## config.mk

```make
export PLATFORM = ihp-sg13g2
export DESIGN_NAME = difftest_step_scheduler
export DESIGN_NICKNAME = d
export VERILOG_FILES = /design/src/rtl/difftest_step_pkg.sv /design/src/rtl/difftest_step_adder.sv /design/src/rtl/difftest_step_scheduler.sv
export SDC_FILE = /design/constraint.sdc
export NUM_CORES = 1
export LEC_CHECK = 0
export BUFFER_PORTS_ARGS = -buffer_cell sg13g2_buf_2
export CAP_MARGIN = 0
export CORE_MARGIN = 25
export CORE_UTILIZATION = 63
export DETAILED_ROUTE_END_ITERATION = 8
export PLACE_DENSITY = 0.95
export SLEW_MARGIN = 15
export SYNTH_ARGS = -nofsm -noshare
export SYNTH_HDL_FRONTEND = slang
export SYNTH_HIERARCHICAL = 1
export SYNTH_SLANG_ARGS = --single-unit
export TNS_END_PERCENT = 50
```

## constraint.sdc

```tcl
create_clock -name clock -period 4.5 [get_ports clock]
set_input_delay 0 -clock clock [delete_from_list [all_inputs] [get_ports clock]]
set_output_delay 0 -clock clock [all_outputs]
set_load 0.02 [all_outputs]
```

## src/rtl/difftest_step_pkg.sv

```systemverilog
// Shared types, limits and the parameter width check for the difftest step scheduler.
`ifndef DIFFTEST_STEP_WIDTH_CHECK
`define DIFFTEST_STEP_WIDTH_CHECK(NR, IW, SW) \
  if ((NR) * ((1 << (IW)) - 1) > ((1 << (SW)) - 1)) begin : g_width_check \
    $error("difftest_step: NUM_REQ*(2^IN_W-1) exceeds 2^STEP_W-1"); \
  end
`endif

package difftest_step_pkg;

  typedef enum logic {
    RUN  = 1'b0,
    HALT = 1'b1
  } step_state_t;

  // Largest value representable in a step word of the given width.
  function automatic int unsigned step_max(input int unsigned step_w);
    return (32'd1 << step_w) - 32'd1;
  endfunction

endpackage

```

## src/rtl/difftest_step_adder.sv

```systemverilog
// Valid-masked reduction of the packed per-requester step increments.
module difftest_step_adder
  import difftest_step_pkg::*;
#(
  parameter int NUM_REQ = 2,
  parameter int IN_W    = 4,
  parameter int STEP_W  = 8
) (
  input  logic [NUM_REQ-1:0]      req_valid,
  input  logic [NUM_REQ*IN_W-1:0] req_step,
  output logic [STEP_W:0]         sum
);

  logic [STEP_W:0] sum_s;

  // Accumulate only the lanes whose valid bit is set.
  always_comb begin
    sum_s = '0;
    for (int i = 0; i < NUM_REQ; i++) begin
      if (req_valid[i]) begin
        sum_s = sum_s + (STEP_W+1)'(req_step[i*IN_W +: IN_W]);
      end else begin
        sum_s = sum_s;
      end
    end
  end

  assign sum = sum_s;

endmodule

```

## src/rtl/difftest_step_scheduler.sv

```systemverilog
// Batches per-cycle commit-step increments into one registered step word,
// flushing on threshold, timeout or drain, and freezing once a stop result arrives.
module difftest_step_scheduler
  import difftest_step_pkg::*;
#(
  parameter int NUM_REQ = 2,
  parameter int IN_W    = 4,
  parameter int STEP_W  = 8,
  parameter int THRESH  = 64,
  parameter int TIMEOUT = 256
) (
  input  logic                    clock,
  input  logic                    reset,
  input  logic [NUM_REQ-1:0]      req_valid,
  input  logic [NUM_REQ*IN_W-1:0] req_step,
  input  logic                    drain,
  input  logic [7:0]              simv_result,
  output logic [STEP_W-1:0]       step,
  output logic [STEP_W:0]         pending,
  output logic                    halted
);

  localparam int TIMER_W = (TIMEOUT < 2) ? 1 : $clog2(TIMEOUT);
  localparam logic [STEP_W:0]    STEP_MAX_EXT = (STEP_W+1)'(step_max(STEP_W));
  localparam logic [STEP_W:0]    THRESH_EXT   = (STEP_W+1)'(THRESH);
  localparam logic [TIMER_W-1:0] TIMER_LAST   = TIMER_W'(TIMEOUT - 1);

  `DIFFTEST_STEP_WIDTH_CHECK(NUM_REQ, IN_W, STEP_W)

  step_state_t        state_r, state_s;
  logic [STEP_W:0]    acc_r, acc_s;
  logic [TIMER_W-1:0] timer_r, timer_s;
  logic [STEP_W-1:0]  step_r, step_s;
  logic               halted_r;
  logic [STEP_W:0]    sum_s;
  logic [STEP_W:0]    next_s;
  logic [STEP_W:0]    emit_s;
  logic               flush_s;

  difftest_step_adder #(
    .NUM_REQ (NUM_REQ),
    .IN_W    (IN_W),
    .STEP_W  (STEP_W)
  ) u_adder (
    .req_valid (req_valid),
    .req_step  (req_step),
    .sum       (sum_s)
  );

  // Candidate accumulator value and flush decision for this cycle.
  always_comb begin
    next_s  = acc_r + sum_s;
    flush_s = (next_s >= THRESH_EXT)
           || ((timer_r == TIMER_LAST) && (next_s != '0))
           || (drain && (next_s != '0))
           || (next_s > STEP_MAX_EXT);
    if (next_s > STEP_MAX_EXT) begin
      emit_s = STEP_MAX_EXT;
    end else begin
      emit_s = next_s;
    end
  end

  // Next-state and datapath update; a stop result takes priority over any flush.
  always_comb begin
    state_s = state_r;
    acc_s   = acc_r;
    timer_s = timer_r;
    step_s  = '0;
    case (state_r)
      RUN: begin
        if (simv_result != 8'd0) begin
          state_s = HALT;
        end else if (flush_s) begin
          step_s  = emit_s[STEP_W-1:0];
          acc_s   = next_s - emit_s;
          timer_s = '0;
        end else begin
          acc_s = next_s;
          if (next_s != '0) begin
            timer_s = timer_r + TIMER_W'(1);
          end else begin
            timer_s = '0;
          end
        end
      end
      HALT: begin
        state_s = HALT;
      end
      default: begin
        state_s = HALT;
      end
    endcase
  end

  // State, accumulator, timer and output registers.
  always_ff @(posedge clock or posedge reset) begin
    if (reset) begin
      state_r  <= RUN;
      acc_r    <= '0;
      timer_r  <= '0;
      step_r   <= '0;
      halted_r <= 1'b0;
    end else begin
      state_r  <= state_s;
      acc_r    <= acc_s;
      timer_r  <= timer_s;
      step_r   <= step_s;
      halted_r <= (state_s == HALT);
    end
  end

  assign step    = step_r;
  assign pending = acc_r;
  assign halted  = halted_r;

endmodule

```

### Word-level counts from Yosys, hierarchy flattened

Index checks and enable logic that the tools add are counted.

| word-level totals | value |
|---|---|
| flip-flop bits (word level) | 26 |
| output and inout port bits | 18 |
| logic and storage cells | 32 |

| operators by class | value |
|---|---|
| $add $sub $neg | 4 |
| order comparisons | 2 |
| eq/ne operators | 1 |
| muxes and demuxes | 11 |
| bitwise gates (word level) | 2 |
| reduce and logical (&&, ||, !) cells | 8 |

Operators with widths:

| kind | number |
|---|---|
| $mux W8 | 5 |
| $mux W9 | 3 |
| $add A9 B9 Y9 | 1 |
| $ge A9 B7 Y1 const B | 1 |
| $gt A9 B8 Y1 const B | 1 |
| $reduce_bool A9 Y1 | 1 |
| $sub A9 B9 Y9 | 1 |
| $add A8 B1 Y8 const B | 1 |
| $eq A8 B8 Y1 const B | 1 |
| $reduce_bool A8 Y1 | 1 |
| $add A4 B4 Y5 | 1 |
| $mux W4 | 1 |
| $logic_or A1 B1 Y1 | 3 |
| $logic_and A1 B1 Y1 | 2 |
| $not A1 Y1 | 2 |
| $pmux W1 S2 | 1 |
| $reduce_and A2 Y1 | 1 |
| $mux W1 | 1 |

### Logic depth before layout (Yosys ltp)

Gate-level depths: netlist (run 1).

| logic depth | value |
|---|---|
| word-level depth | 12 |
| mapped depth | 17 |
| depth with buffers taken out | 14 |

### Modules after synthesis

The synthesis (run 1) kept the hierarchy.

By module, submodules not included:

| module | instances | cells each | area each (um^2) | seq. area each (um^2) |
|---|---|---|---|---|
| difftest_step_scheduler | 1 | 249 | 3554.3 | 1273.7 |
| difftest_step_adder | 1 | 43 | 397.3 | 0.0 |

### Worst setup path before layout (run 1)

No wires, ideal clock.

| path | value |
|---|---|
| path type | input -> register |
| start | in req_step[5] |
| end | reg step_r[0] (netlist: step[0]) |
| setup time | 0.125 ns |
| arrival time | 1.900 ns |
| required time | 4.375 ns |
| setup slack | 2.475 ns |
| cell stages on the path | 15 |
| buffers on the path | 2 |
| cell sequence | a22oi_1 o21ai_1 and3_2 mux2_1 xnor2_1 buf_1 inv_1 a221oi_1 or2_1 or4_1 nand4_1 and3_1 buf_4 nand2b_2 a21oi_1 |

| between the ends | value |
|---|---|
| longest elaborated chain between the ends | 11 |
| elaborated cells on any way between the ends | 15 |

RTL lines:

| item | line | RTL |
|---|---|---|
| start: declaration | difftest_step_scheduler.sv:15 | `input logic [NUM_REQ*IN_W-1:0] req_step,` |
| $add A4 B4 Y5 * | difftest_step_adder.sv:21 | `sum_s = sum_s + (STEP_W+1)'(req_step[i*IN_W +: IN_W]);` |
| $mux W9 * | difftest_step_adder.sv:20 | `if (req_valid[i]) begin` |
| net sum_s[3] | difftest_step_scheduler.sv:35 | `logic [STEP_W:0] sum_s;` |
| $add A9 B9 Y9 * | difftest_step_scheduler.sv:52 | `next_s = acc_r + sum_s;` |
| parallel branches: the longest is 5 deep, another holds $ge A9 B7 Y1 | n/a |  |
| $mux W8 * | difftest_step_scheduler.sv:74 | `end else if (flush_s) begin` |
| $mux W8 * | difftest_step_scheduler.sv:72 | `if (simv_result != 8'd0) begin` |
| $mux W8 * | difftest_step_scheduler.sv:70 | `case (state_r)` |
| net step_s[0] | difftest_step_scheduler.sv:33 | `logic [STEP_W-1:0] step_r, step_s;` |
| end signal: assignment | difftest_step_scheduler.sv:108 | `step_r <= step_s;` |
| end: declaration | difftest_step_scheduler.sv:33 |  |

Mark *: on every way through the listed nets, which the timed path passes.
A chain may end at the register's enable or synchronous reset.

### Final worst setup path (run 1)

| path | value |
|---|---|
| start | in req_step[5] |
| end | reg step_r[1] (netlist: step[1]) |

The elaborated chain is that of the path after synthesis.

==> results of run 1 <==
## metal layers
layer | vias to the layer above | track usage (%)
Metal4 | 0 | 0
Metal3 | 43 | 8.66
Metal2 | 926 | 15.8
Metal1 | 1127 | -
Metal5 | - | 0
## metrics by stage
| stage | power, mW | setup slack [ps] |
|---|---|---|
| 2_1_floorplan | 0.379 | 2470 |
| 3_3_place_gp | 0.393 | 2050 |
| 3_5_place_dp | 0.395 | 1970 |
| 4_1_cts | 0.480 | 2170 |
| 5_1_grt | 0.500 | 1960 |
| 6_report | 0.481 | 2130 |
## report_power, final
group          total [mW]  internal (mW)  switching [mW]
sequential          0.303          0.303        0.000323
combinational      0.0905         0.0356          0.0548
clock              0.0878         0.0424          0.0454
total               0.481          0.381           0.101
## layout by cell type (no fill, tap or decap), types with 13 or more instances in the layout
cell / count
sg13g2_nand2_1: 18
sg13g2_xnor2_1: 20
sg13g2_buf_1: 13
sg13g2_o21ai_1: 26
sg13g2_inv_1: 27
sg13g2_dfrbpq_1: 26
sg13g2_nor2_1: 27
sg13g2_buf_2: 38
sg13g2_a21oi_1: 25
## cell type report
class | instances | area share [%]
Clock buffer | 5 | 1.67
Sequential cell | 26 | 29.4
Tie cell | 4 | 0.670
Multi-Input combinational cell | 223 | 54.6
Inverter | 26 | 3.31
Clock inverter | 2 | 0.251
Timing Repair Buffer | 51 | 10.1
## cell families (layout without fill, tap and decap cells)
kind of cell | after synthesis | in the layout | share of synthesized area (%)
compound gates | 76 | 76 | 20.1
xor+xnor | 30 | 30 | 11.0
buf+inv | 42 | 84 | 7.71
flops | 26 | 26 | 32.2
mux | 5 | 5 | 2.34
other cells | 1 | 4 | 0.184
simple gates | 112 | 112 | 26.4
## sequential cells by signal, indices dropped and copies added, names as in the netlist
register / cells
step: 8
pending: 9
timer_r: 8
halted: 1
## synth_stat cells
master            n
sg13g2_a21o_1     6
sg13g2_a21oi_1   25
sg13g2_a21oi_2    1
sg13g2_a221oi_1  12
sg13g2_a22oi_1    6
sg13g2_and2_1    12
sg13g2_and3_1     4
sg13g2_and3_2     1
sg13g2_and4_1     4
sg13g2_buf_1     10
sg13g2_buf_2      3
sg13g2_buf_4      1
sg13g2_buf_8      2
sg13g2_dfrbpq_1  26
sg13g2_inv_1     25
sg13g2_inv_2      1
sg13g2_mux2_1     4
sg13g2_mux2_2     1
sg13g2_nand2_1   18
sg13g2_nand2_2    1
sg13g2_nand2b_1   3
sg13g2_nand2b_2   1
sg13g2_nand3_1    9
sg13g2_nand3b_1   2
sg13g2_nand4_1    5
sg13g2_nor2_1    27
sg13g2_nor2b_1    3
sg13g2_nor3_1     7
sg13g2_nor4_1     4
sg13g2_o21ai_1   26
sg13g2_or2_1      2
sg13g2_or3_1      5
sg13g2_or3_2      1
sg13g2_or4_1      3
sg13g2_tielo      1
sg13g2_xnor2_1   20
sg13g2_xor2_1    10
## worst min path at each step
| stage | endpoint | slack (ps) | cells past startpoint |
|---|---|---|---|
| final | pending[7]$_DFFE_PP0P_ | 180 | 2 |
| after global placement | step[7] | 240 | 1 |
| after CTS | timer_r[1]$_DFFE_PP0P_ | 170 | 6 |
| after detailed placement | step[4] | 240 | 1 |
| after floorplan | step[0] | 190 | 0 |
| after global routing | pending[7]$_DFFE_PP0P_ | 200 | 2 |
==> results.rst, run 1 <==
.. list-table::
   :header-rows: 1

   * - Metric
     - Value
   * - Required arrival time at the worst endpoint
     - 4560 ps
   * - RePlAce Congestion
     - 0.524
   * - Worst path depth
     - 15
   * - Sequential-to-total area share from yosys stat
     - 32.2%
   * - Cell-by-cell listing of the critical path
     - buf_2 -> a22oi_1 -> o21ai_1 -> and3_2 -> mux2_1 -> xnor2_1 -> buf_1 -> inv_1 -> a221oi_1 -> or2_1 -> or4_1 -> nand4_1 -> and3_1 -> nand2b_2 -> a21oi_1
   * - Top-area cell type share of the netlist area
     - 32.2%
   * - Clock root buffer
     - sg13g2_buf_4
   * - Final count of hold timing violations
     - 0
   * - Worst reg2reg path endpoint
     - step[1]$_DFF_PP0_
   * - Core region area
     - 0.00595 sq mm
   * - Pin count of the biggest net entering global routing
     - 11
   * - Number of clock buffers inserted by TritonCTS
     - 5
   * - Synth area leader
     - sg13g2_dfrbpq_1
   * - Setup_tns
     - 0 ps
   * - Die ar.
     - 0.0167 sq mm
   * - Ratio of cells with drive above 1 in the final layout
     - 14.8%
   * - Hold_buf cts
     - 0
   * - Highest ir drop seen on vdd
     - 766 uV
   * - Stage delay of the slowest cell on the critical path
     - about 270 ps
   * - Count of yosys warnings during synthesis
     - 4
   * - Sum of net half-perimeters after detailed placement
     - 5950 um
   * - Nature of the critical path startpoint
     - input pin
   * - Data arrival time of the critical path
     - around 2400 ps
   * - Num rows
     - 20
   * - Die height
     - 129 um
   * - Worst R2R Setup Slack
     - 2450 ps
   * - Post-synthesis instance area
     - between 0.003 and 0.004 sq mm
   * - PD cells
     - 111 mW/mm^2
   * - Chip width
     - 129 um
   * - Highest Signal Layer
     - Metal4
   * - Worst setup path category
     - in -> reg
   * - Number of DRC violations after detailed routing
     - 0
   * - Sequential cell area
     - 0.00127 sq mm
   * - Core utilization of the finished layout
     - between 70 and 80%
   * - Post-Route WL
     - 7180 um
   * - Critical path endpoint
     - step[1]$_DFF_PP0_
   * - Number of primary I/O pins
     - 39
   * - Number of global-route vias before repair
     - 1,953
   * - Crit-path leading delay family
     - simple AND/OR/NAND/NOR gates
   * - TritonCTS clock tree
     - done
   * - Max-fanout violation count
     - 0
   * - Number of cells in the design after placement
     - 330
   * - H-tree levels
     - 2
   * - Reported leakage power
     - 124 nW
   * - Maximum operating frequency
     - 422 MHz
   * - CTS-repair resized insts
     - 0
   * - Number of nets in the finished design
     - 358
   * - Outcome
     - finished, final reports clean
   * - Num tapcells
     - 0
   * - Count of antenna-violating nets left after detailed routing
     - 0
   * - Post-CTS Setup Bufs
     - 0
   * - Area growth syn-to-layout
     - 9.69%
   * - Number of distinct standard cells referenced by the synthesized netlist
     - 37
   * - Final design instance area without fill
     - 0.00433 sq mm
   * - DRT iter0 DRCs
     - 165
   * - Pre-Repair DR Iteration Count
     - 4
   * - Aggregate global-route resource usage
     - 5.91%
   * - Reg-to-Reg Start
     - pending[1]$_DFFE_PP0P_
   * - Period minus WS final
     - 2370 ps
   * - Max Clock Skew
     - 3.88 ps
   * - WHS
     - 179 ps
   * - Footprint of the multi-input gates
     - 0.00237 sq mm
   * - Buffering stage count on the worst path with inverters included
     - 3
   * - Critical path's slowest cell
     - sg13g2_nand4_1
   * - Vias after detailed routing
     - 2,096
   * - Placed inst area
     - 0.00425 sq mm
   * - Endpoint kind of the worst setup timing path
     - flip-flop
   * - Final-report setup violation count
     - 0
   * - Average instance area after synthesis
     - 13.5 sq um
   * - Max Cap Viol
     - 0
   * - Crit path launch
     - req_step[5]
   * - Detailed-routing wirelength on Metal2
     - 3820 um
   * - Remaining max-slew budget at the tightest pin
     - 83.6%
   * - Metal3 Wirelength
     - 3160 um
   * - Sinks on Clock Net
     - 26
   * - Area contributors post-synth
     - sg13g2_dfrbpq_1, sg13g2_xnor2_1, sg13g2_o21ai_1
   * - Detail-routed net length per standard cell
     - 21.3 um
   * - RSZ-0062 raised after global routing
     - false
   * - Antenna violations before repair
     - 0
   * - Number of antenna repair diodes
     - 0
   * - CTS max path bufs
     - 2
   * - Slew at the pin with the worst max-slew slack
     - 410 ps
   * - CP Max Fanout
     - 8
   * - Number of standard cells in the final layout excluding fillers
     - 337
   * - Total Metal4 wirelength after detailed routing
     - roughly 190 um
   * - Clock latency on the worst-skew pair
     - 190 ps
   * - Number of pins with negative max-slew slack in the final report
     - 0
   * - Starting density of the core
     - about two thirds
   * - Clk slew on worst S/H paths
     - 50 ps
   * - HP Class
     - in -> async
   * - Wire length of the first global-routing pass
     - 11,600 um
   * - Tcrit/Tclk final
     - a little over half
   * - Number of cells traversed by the worst register-to-register path
     - 9
   * - Per-cell via count in the routed design
     - 6.22
   * - Number of inserted filler cells in the final layout
     - around 280
   * - Post-Syn Instances
     - approximately 290
   * - Final global-route overflow total
     - 0
   * - Number of port buffers
     - 38
   * - Count of state elements after synthesis
     - 26
(Power assumes the default switching activity.)
==> inputs of run 2 (changes only) <==
Settings changed: CORE_UTILIZATION 63 to 53, PLACE_DENSITY 0.95 to 0.89.
Clock period 4.5 ns to 1.91 ns, I/O delays scaled along.
==> results.rst, run 2 (same netlist as run 1, synthesis figures left out) <==
.. list-table::
   :header-rows: 1

   * - Metric
     - Value
   * - Most common library cell in the layout ignoring fill and taps
     - sg13g2_buf_1 (was sg13g2_buf_2)
   * - Nature of the critical path startpoint
     - input pin (unchanged)
   * - Chip width
     - 136 um (was 129 um)
   * - DRT iter0 DRCs
     - 287 (was 165)
   * - Violated checks
     - setup timing
   * - Pin count of the biggest net entering global routing
     - 11 (unchanged)
   * - Final design instance area without fill
     - 0.00530 sq mm (was 0.00433 sq mm)
   * - Number of inserted filler cells in the final layout
     - 314 (was 283)
   * - Commonest cells after routing, fill and taps aside
     - sg13g2_buf_1, sg13g2_buf_2, sg13g2_o21ai_1, sg13g2_dfrbpq_1, sg13g2_inv_1 (was sg13g2_buf_2, sg13g2_nor2_1, sg13g2_inv_1, sg13g2_o21ai_1, sg13g2_dfrbpq_1)
   * - TritonCTS clock tree
     - done (unchanged)
   * - Clock root buffer
     - sg13g2_buf_4 (unchanged)
   * - Final-report setup violation count
     - 24 (was 0)
   * - RePlAce Congestion
     - 0.475 (was 0.524)
   * - Detail-routed net length per standard cell
     - 24.1 um (was 21.3 um)
   * - Num tapcells
     - 0 (unchanged)
   * - CP Max Fanout
     - 7 (was 8)
   * - Highest ir drop seen on vdd
     - 2440 uV (was 766 uV)
   * - Placed inst area
     - 0.00474 sq mm (was 0.00425 sq mm)
   * - Max Cap Viol
     - 0 (unchanged)
   * - Final worst slack
     - -278 ps (was 2130 ps)
   * - Maximum operating frequency
     - between 400 and 500 MHz
   * - Count of antenna-violating nets left after detailed routing
     - 0 (unchanged)
   * - Per-cell via count in the routed design
     - 6.36 (was 6.22)
   * - Max Clock Skew
     - 8.17 ps (was 3.88 ps)
   * - Die height
     - 136 um (was 129 um)
   * - Number of primary I/O pins
     - 39 (unchanged)
   * - Aggregate global-route resource usage
     - 7.10% (was 5.91%)
   * - Endpoint kind of the worst setup timing path
     - flip-flop (unchanged)
   * - Reg power frac
     - 56.0% (was 63.0%)
   * - Number of nets in the finished design
     - 447 (was 358)
   * - Vias after detailed routing
     - 2,711 (was 2,096)
   * - Number of pins with negative max-slew slack in the final report
     - 0 (unchanged)
   * - Final global-route overflow total
     - 0 (unchanged)
   * - Number of antenna repair diodes
     - 0 (unchanged)
   * - Reported leakage power
     - 153 nW (was 124 nW)
   * - Part of the total power dissipated in the clock network
     - 16.7% (was 18.2%)
   * - H-tree levels
     - 2 (unchanged)
   * - Sw Share
     - 23.3% (was 20.9%)
   * - Highest Signal Layer
     - Metal4 (unchanged)
   * - Number of cells traversed by the worst register-to-register path
     - 10 (was 9)
   * - Clk slew on worst S/H paths
     - 50 ps (about the same)
   * - Metal3 Wirelength
     - 3690 um (was 3160 um)
   * - Post-Route WL
     - 10,300 um (was 7180 um)
   * - Remaining max-slew budget at the tightest pin
     - 85.4% (was 83.6%)
   * - Number of port buffers
     - 38 (unchanged)
   * - Clock latency on the worst-skew pair
     - 200 ps (was 190 ps)
   * - Hold Path Stages
     - 3
   * - Starting density of the core
     - 55.6% (was 66.4%)
   * - Internal power
     - 0.978 mW (was 0.381 mW)
   * - CTS max path bufs
     - 2 (unchanged)
   * - Number of global-route vias before repair
     - 2,478 (was 1,953)
   * - Sum of net half-perimeters after detailed placement
     - 7130 um (was 5950 um)
   * - Antenna violations before repair
     - 0 (unchanged)
   * - Share of power burned in combinational logic
     - 27.3% (was 18.8%)
   * - Die ar.
     - 0.0186 sq mm (was 0.0167 sq mm)
   * - Detailed-routing wirelength on Metal2
     - 5570 um (was 3820 um)
   * - Total Metal4 wirelength after detailed routing
     - 1020 um (was 194 um)
   * - Wire length of the first global-routing pass
     - 15,200 um (was 11,600 um)
   * - Max reg flops
     - 9 (unchanged)
   * - Tcrit/Tclk final
     - 115%
   * - WHS
     - 41.4 ps (was 179 ps)
   * - Outcome
     - finished, violations left (was finished, final reports clean)
   * - PD cells
     - 241 mW/mm^2 (was 111 mW/mm^2)
   * - Number of DRC violations after detailed routing
     - 0 (unchanged)
   * - Pre-Repair DR Iteration Count
     - 4 (unchanged)
   * - Num rows
     - 22 (was 20)
   * - Data arrival time of the critical path
     - 2250 ps (was 2430 ps)
   * - Max-fanout violation count
     - 0 (unchanged)
   * - Worst setup path category
     - in -> reg (unchanged)
   * - Ratio of cells with drive above 1 in the final layout
     - 22.8% (was 14.8%)
   * - Slew at the pin with the worst max-slew slack
     - 366 ps (was 410 ps)
   * - HP Class
     - in -> reg (was in -> async)
   * - Sinks on Clock Net
     - 26 (unchanged)
   * - Hold_buf cts
     - 0 (unchanged)
   * - Core region area
     - 0.00711 sq mm (was 0.00595 sq mm)
   * - Area growth syn-to-layout
     - 34.0% (was 9.69%)
   * - RSZ-0062 raised after global routing
     - true (was false)
   * - Period minus WS final
     - 2190 ps
   * - Required arrival time at the worst endpoint
     - 1970 ps (was 4560 ps)
   * - Final count of hold timing violations
     - 0 (unchanged)
   * - Number of clock buffers inserted by TritonCTS
     - 5 (unchanged)
   * - Switching power
     - 0.297 mW (was 0.101 mW)
-- run 2: cell types whose count changed in the layout (fill, tap and decap cells not counted), moves of 9 or more --
| cell | change |
|---|---|
| sg13g2_a21oi_1 | -9 |
| sg13g2_a21oi_2 | +9 |
| sg13g2_buf_1 | +70 |
| sg13g2_buf_2 | +11 |
| sg13g2_nor2_1 | -9 |
| sg13g2_nor2_2 | +9 |
-- run 2: power groups by stage --
stage | sequential [mW] | combinational (mW) | clock [mW]
detailed placement | 0.724 | 0.260 | 0
finish | 0.714 | 0.348 | 0.212
global route | 0.713 | 0.380 | 0.232
global placement | 0.724 | 0.250 | 0
CTS | 0.714 | 0.298 | 0.210
floorplan | 0.724 | 0.175 | 0
-- run 2: critical path, stage by stage --
cell             delay, ps
sg13g2_buf_16           50
sg13g2_buf_1            90
sg13g2_nor2_1           80
sg13g2_o21ai_1         150
sg13g2_and3_2          190
sg13g2_mux2_1          170
sg13g2_xnor2_1         110
sg13g2_buf_2           140
sg13g2_o21ai_1          70
sg13g2_a221oi_1        180
sg13g2_o21ai_1         130
sg13g2_a221oi_1        180
sg13g2_nand3b_1        140
sg13g2_nand3b_1         90
sg13g2_and3_2          190
sg13g2_buf_1            90
sg13g2_a221oi_1         70
sg13g2_a21oi_1         110
-- run 2: routing by layer --
metal	track usage, %	vias to the layer above
Metal1	-	1300
Metal5	0	-
Metal2	20.2	1228
Metal3	9.09	183
Metal4	0.557	0
-- run 2: final cells by class --
class	instances	area [sq um]	share of cell area, %
inverters	26	158	2.98
clock inverters	2	10.9	0.206
clock buffers	5	72.6	1.37
flip-flops and latches	26	1270	24.0
multi-input cells	223	2480	46.9
tie cells	4	29.0	0.548
repair buffers	140	1270	24.0
-- run 2: final timing paths --
path / startpoint / endpoint / slack, ps
worst min register to register: pending[8]$_DFFE_PP0P_ / pending[8]$_DFFE_PP0P_ / 330
min in group asynchronous: reset / step[6]$_DFF_PP0_ / 170
worst min-delay path: simv_result[5] / halted$_DFF_PP0_ / 40
max in group asynchronous: reset / step[2]$_DFF_PP0_ / 1290
worst max-delay path: req_step[5] / pending[5]$_DFFE_PP0P_ / -280
worst max register to register: pending[0]$_DFFE_PP0P_ / pending[3]$_DFFE_PP0P_ / 40
-- run 2: through the flow --
stage	instances	util [%]	setup WS, ps	TNS, ps	power (mW)
after floorplan	295	-	-86.2	-948	0.900
after detailed placement	394	66.7	-383	-7210	0.984
final	426	74.5	-278	-5420	1.27
after global placement	394	66.7	-217	-4100	0.974
after global routing	426	74.5	-405	-8050	1.32
after CTS	417	72.2	-72.1	-368	1.22
-- run 2: timing repair --
item,in CTS,in global routing
pin swaps,21,31
setup endpoints to repair,24,25
setup buffers,16,12
endpoints found under the hold margin,0,0
gates resized for setup,29,20
==> inputs of run 3 (changes only) <==
Settings changed: CORE_ASPECT_RATIO set to 0.6.
==> results.rst, run 3 (same netlist as run 1, synthesis figures left out) <==
.. list-table::
   :header-rows: 1

   * - Metric
     - Value
   * - Number of pins with negative max-slew slack in the final report
     - 0 (unchanged)
   * - Core region area
     - 0.00713 sq mm (was 0.00711 sq mm)
   * - Required arrival time at the worst endpoint
     - 1990 ps (was 1970 ps)
   * - DRT iter0 DRCs
     - 250 (was 287)
   * - Core utilization of the finished layout
     - 70.8% (was 74.5%)
   * - CP Max Fanout
     - 6 (was 7)
   * - Starting density of the core
     - 55.5% (was 55.6%)
   * - Outcome
     - finished, violations left (unchanged)
   * - Placement Setup Slack
     - -385 ps (was -383 ps)
   * - Data arrival time of the critical path
     - 2180 ps (was 2250 ps)
   * - Final worst slack
     - -193 ps (was -278 ps)
   * - Placed inst area
     - 0.00477 sq mm (was 0.00474 sq mm)
   * - CTS max path bufs
     - 2 (unchanged)
   * - Wire length of the first global-routing pass
     - 15,000 um (was 15,200 um)
   * - Period minus WS final
     - 2100 ps (was 2190 ps)
   * - Critical path's slowest cell
     - sg13g2_or3_1 (was sg13g2_and3_2)
   * - Num tapcells
     - 0 (unchanged)
   * - Commonest cells after routing, fill and taps aside
     - sg13g2_buf_1, sg13g2_buf_2 (was sg13g2_buf_1, sg13g2_buf_2, sg13g2_o21ai_1, sg13g2_dfrbpq_1, sg13g2_inv_1)
   * - Die height
     - 117 um (was 136 um)
   * - Maximum operating frequency
     - 476 MHz (was 457 MHz)
   * - Clock root buffer
     - sg13g2_buf_4 (unchanged)
   * - Metal3 Wirelength
     - 4450 um (was 3690 um)
   * - Number of global-route vias before repair
     - 2,464 (was 2,478)
   * - Remaining max-slew budget at the tightest pin
     - 87.3% (was 85.4%)
   * - Chip width
     - 161 um (was 136 um)
   * - Antenna violations before repair
     - 0 (unchanged)
   * - Pin count of the biggest net entering global routing
     - 11 (unchanged)
   * - Most frequent CP cell
     - sg13g2_o21ai_1
   * - Total Metal4 wirelength after detailed routing
     - 626 um (was 1020 um)
   * - Highest ir drop seen on vdd
     - 2620 uV (was 2440 uV)
   * - Max reg flops
     - 9 (unchanged)
   * - Reported leakage power
     - 165 nW (was 153 nW)
   * - Endpoint kind of the worst setup timing path
     - flip-flop (unchanged)
   * - Slew at the pin with the worst max-slew slack
     - 320 ps (was 366 ps)
   * - Ratio of cells with drive above 1 in the final layout
     - 18.1% (was 22.8%)
   * - Hold_buf cts
     - 0 (unchanged)
   * - Number of clock buffers inserted by TritonCTS
     - 5 (unchanged)
   * - Max Clock Skew
     - 13.1 ps (was 8.17 ps)
   * - Violated checks
     - setup timing (unchanged)
   * - Sinks on Clock Net
     - 26 (unchanged)
   * - Clk slew on worst S/H paths
     - 60 ps (was 50 ps)
   * - Num rows
     - 17 (was 22)
   * - Cell-by-cell listing of the critical path
     - buf_16 -> buf_1 -> o21ai_1 -> o21ai_1 -> and3_2 -> mux2_1 -> xnor2_1 -> buf_2 -> o21ai_1 -> a221oi_1 -> or3_1 -> a221oi_1 -> o21ai_1 -> nand3b_1 -> and3_2 -> buf_1 -> o21ai_1 -> a22oi_1 (was buf_16 -> buf_1 -> nor2_1 -> o21ai_1 -> and3_2 -> mux2_1 -> xnor2_1 -> buf_2 -> o21ai_1 -> a221oi_1 -> o21ai_1 -> a221oi_1 -> nand3b_1 -> nand3b_1 -> and3_2 -> buf_1 -> a221oi_1 -> a21oi_1)
   * - Count of antenna-violating nets left after detailed routing
     - 0 (unchanged)
   * - Tcrit/Tclk final
     - 110% (was 115%)
   * - PD cells
     - 246 mW/mm^2 (was 241 mW/mm^2)
   * - Sum of net half-perimeters after detailed placement
     - 7680 um (was 7130 um)
   * - Stage delay of the slowest cell on the critical path
     - 200 ps (was 190 ps)
   * - Detail-routed net length per standard cell
     - 23.3 um (was 24.1 um)
   * - RePlAce Congestion
     - 0.538 (was 0.475)
   * - Max-fanout violation count
     - 0 (unchanged)
   * - Aggregate global-route resource usage
     - 6.63% (was 7.10%)
   * - TritonCTS clock tree
     - done (unchanged)
   * - Per-cell via count in the routed design
     - 6.11 (was 6.36)
   * - HP Class
     - in -> reg (unchanged)
   * - RSZ-0062 raised after global routing
     - true (unchanged)
   * - Vias after detailed routing
     - 2,534 (was 2,711)
   * - Final design instance area without fill
     - 0.00505 sq mm (was 0.00530 sq mm)
   * - Final count of hold timing violations
     - 0 (unchanged)
   * - Most common library cell in the layout ignoring fill and taps
     - sg13g2_buf_1 (unchanged)
   * - Setup_tns
     - -2900 ps (was -5420 ps)
   * - Die ar.
     - 0.0189 sq mm (was 0.0186 sq mm)
   * - Clock latency on the worst-skew pair
     - 200 ps (about the same)
   * - Max Cap Viol
     - 0 (unchanged)
   * - Final-report setup violation count
     - 24 (unchanged)
   * - Detailed-routing wirelength on Metal2
     - 4590 um (was 5570 um)
   * - Post-Route WL
     - 9660 um (was 10,300 um)
   * - H-tree levels
     - 2 (unchanged)
   * - Worst setup path category
     - in -> reg (unchanged)
   * - Number of nets in the finished design
     - 436 (was 447)
   * - Final global-route overflow total
     - 0 (unchanged)
   * - Number of primary I/O pins
     - 39 (unchanged)
   * - Nature of the critical path startpoint
     - input pin (unchanged)
   * - Worst R2R Setup Slack
     - 50 ps (was 40 ps)
   * - Pre-Repair DR Iteration Count
     - 4 (unchanged)
   * - Number of antenna repair diodes
     - 0 (unchanged)
   * - Area growth syn-to-layout
     - 27.7% (was 34.0%)
   * - Number of DRC violations after detailed routing
     - 0 (unchanged)
   * - Number of port buffers
     - 38 (unchanged)
-- run 3: worst paths after layout --
kind / start / depth (start not counted) / to
max: req_step[5] / 18 / pending[2]$_DFFE_PP0P_
min reg2reg: timer_r[7]$_DFFE_PP0P_ / 2 / timer_r[7]$_DFFE_PP0P_
min in group asynchronous: reset / 2 / pending[5]$_DFFE_PP0P_
min: simv_result[5] / 6 / timer_r[1]$_DFFE_PP0P_
max in group asynchronous: reset / 4 / step[3]$_DFF_PP0_
max reg2reg: pending[0]$_DFFE_PP0P_ / 12 / pending[2]$_DFFE_PP0P_
-- run 3: final cells by class --
| cell class | count | area (sq um) |
|---|---|---|
| Multi-Input combinational cell | 223 | 2400 |
| Tie cell | 4 | 29.0 |
| Clock buffer | 5 | 72.6 |
| Sequential cell | 26 | 1270 |
| Fill cell | 328 | 2080 |
| Timing Repair Buffer | 129 | 1110 |
| Clock inverter | 2 | 10.9 |
| Inverter | 26 | 149 |
-- run 3: per-stage QoR --
step	power (mW)	hold WS, ps	std cells
floorplan	0.900	192	295
global placement	0.979	244	399
detailed placement	0.991	244	399
CTS	1.21	131	412
global route	1.29	147	415
finish	1.24	135	415
-- run 3: report_power, final --
part	internal (mW)	switching (mW)	total, mW
Clock	0.100	0.118	0.218
Combinational	0.140	0.169	0.309
Sequential	0.713	0.000777	0.714
Total	0.953	0.288	1.24
-- run 3: worst max-delay path, delay by kind of cell --
family	cells	cell delay (ps)
compound gates	8	880
simple gates	4	680
buf+inv	4	320
mux	1	170
xor+xnor	1	120
-- run 3: what timing repair did --
action	4_1_cts	5_1_grt
setup buffers	6	5
endpoints found under the setup margin	22	24
gates resized for setup	11	12
hold endpoints to repair	0	0
pin swaps	14	15
-- run 3: routing by layer --
layer | track usage, % | part of all wire (%) | vias up
Metal3 | 11.2 | 46 | 127
Metal4 | 0.0950 | 6.5 | 0
Metal2 | 15.8 | 47 | 1125
Metal5 | 0 | 0 | -
Metal1 | - | - | 1282
